File: config.mk
export PLATFORM = asap7
export DESIGN_NAME = memshare_wraddr_ctrl
export DESIGN_NICKNAME = d
export VERILOG_FILES = /design/src/rtl/memshare_wraddr_ctrl.sv
export SDC_FILE = /design/constraint.sdc
export NUM_CORES = 1
export LEC_CHECK = 0
export ABC_CLOCK_PERIOD_IN_PS = 930
export BUFFER_PORTS_ARGS = -buffer_cell BUFx2_ASAP7_75t_R
export CAP_MARGIN = 20
export CORE_MARGIN = 1.5
export CORE_UTILIZATION = 60
export CORNER = WC
export CTS_CLUSTER_DIAMETER = 25
export DETAILED_ROUTE_END_ITERATION = 10
export PLACE_DENSITY = 0.86
export SLEW_MARGIN = 20
export SYNTH_ARGS = -nofsm -noshare
export SYNTH_HDL_FRONTEND = slang
export SYNTH_SLANG_ARGS = --single-unit
File: constraint.sdc
# times in ps, capacitances in fF
create_clock -name sys_clk -period 930 [get_ports sys_clk]
set_input_delay 186 -clock sys_clk [delete_from_list [all_inputs] [get_ports sys_clk]]
set_output_delay 186 -clock sys_clk [all_outputs]
set_load 1 [all_outputs]
File: src/rtl/memshare_wraddr_ctrl.sv
`default_nettype none
// ============================================================================
// Module   : memshare_wraddr_ctrl
// Brief    : memShare write-back address generator with DRC1 rebasing.
// Revision : 1.0
// ============================================================================
module memshare_wraddr_ctrl #(
    parameter int          ADDR_WIDTH    = 5,
    parameter int          LEN_WIDTH     = 5,
    parameter int          DRC_NUM       = 3,
    parameter int unsigned ADDR_BASE     = 0,
    parameter int unsigned REBASE_STRIDE = 8
) (
    input  logic                  sys_clk,
    input  logic                  rst,
    input  logic                  scu_begin_i,
    input  logic [LEN_WIDTH-1:0]  wb_len_i,
    input  logic                  wr_valid_i,
    input  logic [DRC_NUM-1:0]    is_drc_i,
    input  logic                  stall_i,
    output logic                  wr_ready_o,
    output logic                  wr_en_o,
    output logic [ADDR_WIDTH-1:0] wr_addr_o,
    output logic [ADDR_WIDTH-1:0] drc_base_addr_o,
    output logic                  busy_o,
    output logic                  done_o
);

    localparam logic [ADDR_WIDTH-1:0] c_addr_base = ADDR_WIDTH'(ADDR_BASE);
    localparam logic [ADDR_WIDTH-1:0] c_stride    = ADDR_WIDTH'(REBASE_STRIDE);
    localparam logic [DRC_NUM-1:0]    c_drc1_only = DRC_NUM'(1);

    typedef enum logic [1:0] {
        S_IDLE  = 2'd0,
        S_WRITE = 2'd1,
        S_DONE  = 2'd2
    } state_t;

    state_t                r_state;
    logic [ADDR_WIDTH-1:0] r_cur_addr;
    logic [ADDR_WIDTH-1:0] r_drc_base;
    logic [LEN_WIDTH-1:0]  r_remain;
    logic                  r_wr_en;
    logic [ADDR_WIDTH-1:0] r_wr_addr;

    state_t                w_state_nxt;
    logic [ADDR_WIDTH-1:0] w_cur_nxt;
    logic [ADDR_WIDTH-1:0] w_base_nxt;
    logic [LEN_WIDTH-1:0]  w_remain_nxt;
    logic                  w_wr_en_nxt;
    logic [ADDR_WIDTH-1:0] w_wr_addr_nxt;
    logic                  w_accept;
    logic                  w_rebase;
    logic [ADDR_WIDTH-1:0] w_beat_addr;

    assign wr_ready_o      = (r_state == S_WRITE) && !stall_i;
    // A restart request wins over a beat presented in the same cycle.
    assign w_accept        = wr_ready_o && wr_valid_i && !scu_begin_i;
    assign w_rebase        = (is_drc_i == c_drc1_only);
    assign w_beat_addr     = w_rebase ? (r_drc_base + c_stride) : r_cur_addr;

    assign wr_en_o         = r_wr_en;
    assign wr_addr_o       = r_wr_addr;
    assign drc_base_addr_o = r_drc_base;
    assign busy_o          = (r_state == S_WRITE);
    assign done_o          = (r_state == S_DONE);

    always_comb begin
        w_state_nxt   = r_state;
        w_cur_nxt     = r_cur_addr;
        w_base_nxt    = r_drc_base;
        w_remain_nxt  = r_remain;
        w_wr_en_nxt   = 1'b0;
        w_wr_addr_nxt = r_wr_addr;

        if (scu_begin_i) begin
            w_cur_nxt    = c_addr_base;
            w_base_nxt   = c_addr_base;
            w_remain_nxt = wb_len_i;
            w_state_nxt  = (wb_len_i == '0) ? S_DONE : S_WRITE;
        end else begin
            case (r_state)
                S_WRITE: begin
                    if (w_accept) begin
                        w_wr_en_nxt   = 1'b1;
                        w_wr_addr_nxt = w_beat_addr;
                        w_cur_nxt     = w_beat_addr + ADDR_WIDTH'(1);
                        if (w_rebase) begin
                            w_base_nxt = w_beat_addr;
                        end
                        w_remain_nxt = r_remain - LEN_WIDTH'(1);
                        if (r_remain == LEN_WIDTH'(1)) begin
                            w_state_nxt = S_DONE;
                        end
                    end
                end
                S_DONE:  w_state_nxt = S_IDLE;
                default: w_state_nxt = S_IDLE;
            endcase
        end
    end

    always_ff @(posedge sys_clk or posedge rst) begin
        if (rst) begin
            r_state    <= S_IDLE;
            r_cur_addr <= c_addr_base;
            r_drc_base <= c_addr_base;
            r_remain   <= '0;
            r_wr_en    <= 1'b0;
            r_wr_addr  <= c_addr_base;
        end else begin
            r_state    <= w_state_nxt;
            r_cur_addr <= w_cur_nxt;
            r_drc_base <= w_base_nxt;
            r_remain   <= w_remain_nxt;
            r_wr_en    <= w_wr_en_nxt;
            r_wr_addr  <= w_wr_addr_nxt;
        end
    end

endmodule
`default_nettype wire

### Word-level counts from Yosys, hierarchy flattened

Cells that the tools add are included.

| word-level totals | value |
|---|---|
| register bits after elaboration | 23 |
| latch bits | 0 |
| bits in writable memories | 0 |
| memory bits (read-only) | 0 |
| input port bits | 13 |
| output and inout port bits | 14 |
| word-level logic and storage cells | 48 |
| memories kept | 0 |

| operators by class | value |
|---|---|
| add/subtract/negate cells | 3 |
| multiply operators | 0 |
| divide/modulo/power cells | 0 |
| magnitude comparators | 0 |
| equal/unequal tests | 6 |
| shift-type cells | 0 |
| multiplexer cells | 19 |
| bitwise gates (word level) | 1 |
| reductions and logical operators | 13 |

Operators with widths:

| kind | count |
|---|---|
| $mux 5 | 11 |
| $mux 2 | 5 |
| $ne 3x2->1 const B | 2 |
| $reduce_and 3->1 | 2 |
| $reduce_bool 2->1 | 3 |
| $add 5x1->5 const B | 1 |
| $add 5x4->5 const B | 1 |
| $eq 5x1->1 const B | 1 |
| $logic_not 5->1 | 1 |
| $sub 5x1->5 const B | 1 |
| $reduce_and 2->1 | 2 |
| $eq 3x1->1 const B | 1 |
| $logic_and 1x1->1 | 3 |
| $mux 1 | 3 |
| $eq 2x1->1 const B | 1 |
| $eq 2x2->1 const B | 1 |
| $logic_not 1->1 | 2 |
| $not 1->1 | 1 |

### Longest topological paths before layout

| logic depth | value |
|---|---|
| depth after elaboration | 7 |
| depth in mapped cells | 6 |
| gate-level depth less buffers | 5 |

### Worst setup path before layout

Ideal clock, no wire load.

| timing | value |
|---|---|
| kind | input -> register |
| start | in is_drc_i[1] |
| end | reg r_cur_addr[2] |
| library setup time | 33.3 ps |
| data arrival time | 403.5 ps |
| required time | 896.7 ps |
| setup slack | 493.3 ps |
| stages on the path | 6 |
| buffers on the path | 1 |
| cell sequence | NOR2x1 -> AOI211x1 -> AO21x1 -> XOR2x2 -> OA211x2 -> BUFx2 |

| between the ends | value |
|---|---|
| word-level cells in the longest chain between the ends | 6 |

RTL lines:

| item | RTL line | RTL |
|---|---|---|
| from (decl) | 19 | `input logic [DRC_NUM-1:0] is_drc_i,` |
| $eq 3x1->1 | 59 | `assign w_rebase = (is_drc_i == c_drc1_only);` |
| $mux 5 | 60 | `assign w_beat_addr = w_rebase ? (r_drc_base + c_stride) : r_cur_addr;` |
| $add 5x1->5 | 87 | `w_cur_nxt = w_beat_addr + ADDR_WIDTH'(1);` |
| $mux 5 | 84 | `if (w_accept) begin` |
| $mux 5 | 82 | `case (r_state)` |
| $mux 5 | 76 | `if (scu_begin_i) begin` |
| to (signal assigned) | 106 | `r_cur_addr <= c_addr_base;` |
| to (signal assigned) | 113 | `r_cur_addr <= w_cur_nxt;` |
| to (decl) | 40 | `logic [ADDR_WIDTH-1:0] r_cur_addr;` |

No other way between the ends. The select of a mux whose other input is x is not followed.
A chain may end at the register's enable or synchronous reset.

### Worst setup path in the final report

| timing | value |
|---|---|
| start | in stall_i |
| end | out wr_ready_o |

| between the ends | value |
|---|---|
| word-level cells in the longest chain between the ends | 2 |

RTL lines:

| item | RTL line | RTL |
|---|---|---|
| from (decl) | 20 | `input logic stall_i,` |
| $logic_not 1->1 | 56 | `assign wr_ready_o = (r_state == S_WRITE) && !stall_i;` |
| $logic_and 1x1->1 | 56 |  |
| to (decl) | 21 | `output logic wr_ready_o,` |

No other way between the ends.

==> summary.md <==
| Metric | Value |
|---|---|
| Status | `completed` |
| Number of global-route vias before repair | `1331` |
| Reg2reg setup slack | `524 ps` |
| Worst path max stage delay | `39 ps` |
| Skew final | `7.63 ps` |
| Num ports | `27` |
| Dpl ws | `429 ps` |
| Cell variety after synth | `32` |
| Post-synth top area share | `45.2%` |
| Hold buffers post-CTS | `0` |
| Total area of sequential cells | `8.72 sq um` |
| Top delay family on crit path | `buffers and inverters` |
| Critical Path Start Type | `input pin` |
| Rows | `20` |
| Final Net Count | `198` |
| Global route overflow | `0` |
| WS Path Type | `input pin to output pin` |
| Post-synthesis cell count | `137` |
| Avg Inst Size Synth | `0.141 sq um` |
| DIE HEIGHT | `8.67 um` |
| Max-slew violation count | `0` |
| Tmin final | `490 ps` |
| Root Driver | `BUFx2` |
| Worst path setup slack after routing | `440 ps` |
| Largest area contributor in the synthesized netlist | `DFFASRHQNx1` |
| Slew HR | `52.6%` |
| Final period util | `52.7%` |
| CP bufs+invs | `3` |
| Worst slew pin tran | `152 ps` |
| Count of final setup violators | `0` |
| DP Wirelength | `300 um` |
| Cell Pwr Density | `1810 nW/um^2` |
| Fmax | `2.04 GHz` |
| Post-CTS Setup Inserts | `0` |
| # DRC | `0` |
| Routed vias/inst | `6.15` |
| # port buffers | `26` |
| Skew-Pair Late Insertion Delay | `71 ps` |
| CP arrival | `304 ps` |
| First-pass DRT Iterations | `3` |
| Yosys reg bits | `23` |
| Clk sinks | `23` |
| Area grow syn2layout | `19.8%` |
| Most frequent CP cell | `BUFx2` |
| First-pass GRT wire length | `617 um` |
| Post-DRT Antenna Nets | `0` |
| Most common cell after layout, fill and taps aside | `BUFx2` |
| Post-CTS sizing | `0` |
| Core Area | `30.3 sq um` |
| DRT iter0 DRCs | `33` |
| Num CTS Buffers | `3` |
| Worst endpoint required time | `744 ps` |
| Mapped cell area | `19.3 sq um` |
| Die width | `8.67 um` |
| Largest net degree at the start of global routing | `24` |
| Htree depth | `1` |
| Clock tree buffer depth | `2` |
| Hold Path Class | `flop to flop` |
| TritonCTS clock tree | `built` |
| All-Layer GR Usage | `6.14%` |
| Footprint of the multi-input gates | `8.98 sq um` |
| Largest fanout on the critical path | `3` |
| Routed wire length | `373 um` |
| Clk slew on worst S/H paths | `56 ps` |
| RSZ-0062 raised after global routing | `no` |
| Slowest CP cell | `AND3x1` |
| Max-cap violations | `0` |
| Non-Filler Instances | `224` |
| Post-synthesis sequential area ratio | `45.2%` |
| Share of cells above drive strength 1 | `35.9%` |
| Die ar. | `75.2 sq um` |
| Synth warn | `1` |
| Leakage | `228 nW` |
| Setup crit end kind | `output pin` |
| Fillers | `153` |
| Ant diodes | `0` |
| Most frequent cells in the layout | `BUFx2, DFFASRHQNx1, TIEHIx1` |
| Initial core utilization | `63.7%` |
| Inst Count DP | `220` |
| Setup tns final | `0 ps` |
| Power Total | `41.8 uW` |
| Synth top area cells | `DFFASRHQNx1, AND2x2, AO21x1, XNOR2x2, INVx1` |
| Critical path, cell by cell | `BUFx2, INVx1, AND3x1, BUFx2` |
| Via count | `1377` |
| Final hold viol count | `0` |
| Gpl congestion | `0.532` |
| Routed WL per cell | `1.67 um` |
| Peak VDD IR | `1.39 mV` |
Yosys cell counts:
| cell type | instances |
|---|---|
| DFFASRHQNx1 | 23 |
| INVx1 | 20 |
| AND2x2 | 15 |
| AO21x1 | 14 |
| AND3x1 | 8 |
| XNOR2x2 | 7 |
| NOR2x1 | 6 |
| NAND2x1 | 5 |
| AOI21x1 | 3 |
| BUFx2 | 3 |
| OA211x2 | 3 |
| AND4x1 | 2 |
| AOI211x1 | 2 |
| INVx2 | 2 |
| NOR3x1 | 2 |
| OA21x2 | 2 |
| OR3x1 | 2 |
| OR4x1 | 2 |
| OR5x1 | 2 |
| XNOR2x1 | 2 |
| AND4x2 | 1 |
| AND5x1 | 1 |
| AO21x2 | 1 |
| BUFx3 | 1 |
| BUFx5 | 1 |
| BUFx6f | 1 |
| OAI21x1 | 1 |
| OR2x2 | 1 |
| OR3x2 | 1 |
| OR4x2 | 1 |
| TIEHIx1 | 1 |
| XOR2x2 | 1 |
where the power goes:
part           leakage (nW)  switching [mW]  internal (mW)  total, mW
sequential             48.0         0.00135         0.0180     0.0194
combinational           177         0.00591        0.00637     0.0125
clock                  3.77         0.00650        0.00342    0.00993
metal layers:
layer | track usage (%) | up-vias | wire length, um
M6 | 0 | 0 | 0
M3 | 12.1 | 102 | 181
M4 | 2.02 | 15 | 44
M1 | - | 514 | -
M2 | 13.5 | 746 | 129
M7 | 0 | - | 0
M5 | 2.44 | 0 | 18
through the flow:
stage | hold slack (ps) | util [%] | area, sq um
after floorplan | 88.5 | - | 20.3
after global placement | 94.9 | 75.3 | 22.8
after detailed placement | 98.8 | 75.3 | 22.8
after CTS | 97.5 | 76.3 | 23.1
after global routing | 102 | 76.3 | 23.1
final | 99.0 | 76.3 | 23.1
final cells by class:
class | instances | area share (%)
Clock buffer | 4 | 1.26
Tap cell | 40 | 5.04
Multi-Input combinational cell | 85 | 38.8
Timing Repair Buffer | 27 | 8.51
Inverter | 22 | 4.29
Tie cell | 23 | 4.35
Sequential cell | 23 | 37.7
worst reg2reg max path: cells and delay by family (launching register included):
| kind | cells | stage delay [ps] |
|---|---|---|
| xor gates and xnor gates | 1 | 22 |
| buffers and inverters | 1 | 36 |
| DFF | 1 | 118 |
| and+or+nand+nor | 3 | 207 |
logic make-up after synthesis:
group / Yosys count / share of synthesized area, %
AND/OR/NAND/NOR: 49 / 24.1
buffers and inverters: 28 / 8.08
AO/OA/AOI/OAI: 26 / 14.0
flip-flops: 23 / 45.2
XOR/XNOR: 10 / 8.46
other: 1 / 0.227
state kept, by name, summed over array words and instances, names as in the netlist:
signal,cells
r_cur_addr,5
r_remain,5
drc_base_addr_o,5
wr_addr_o,5
wr_en_o,1
r_state,2
final timing paths:
path	end	start	cells after the start
max	wr_ready_o	stall_i	4
min	drc_base_addr_o[2]$_DFFE_PP0P_	drc_base_addr_o[2]$_DFFE_PP0P_	1
max reg2reg	drc_base_addr_o[4]$_DFFE_PP0P_	r_state[1]$_DFFE_PP0P_	5
min reg2reg	drc_base_addr_o[2]$_DFFE_PP0P_	drc_base_addr_o[2]$_DFFE_PP0P_	1
max in group asynchronous	r_state[0]$_DFFE_PP0P_	rst	3
min in group asynchronous	wr_addr_o[2]$_DFFE_PP0P_	rst	3
Power figures use the tool's default switching activity.
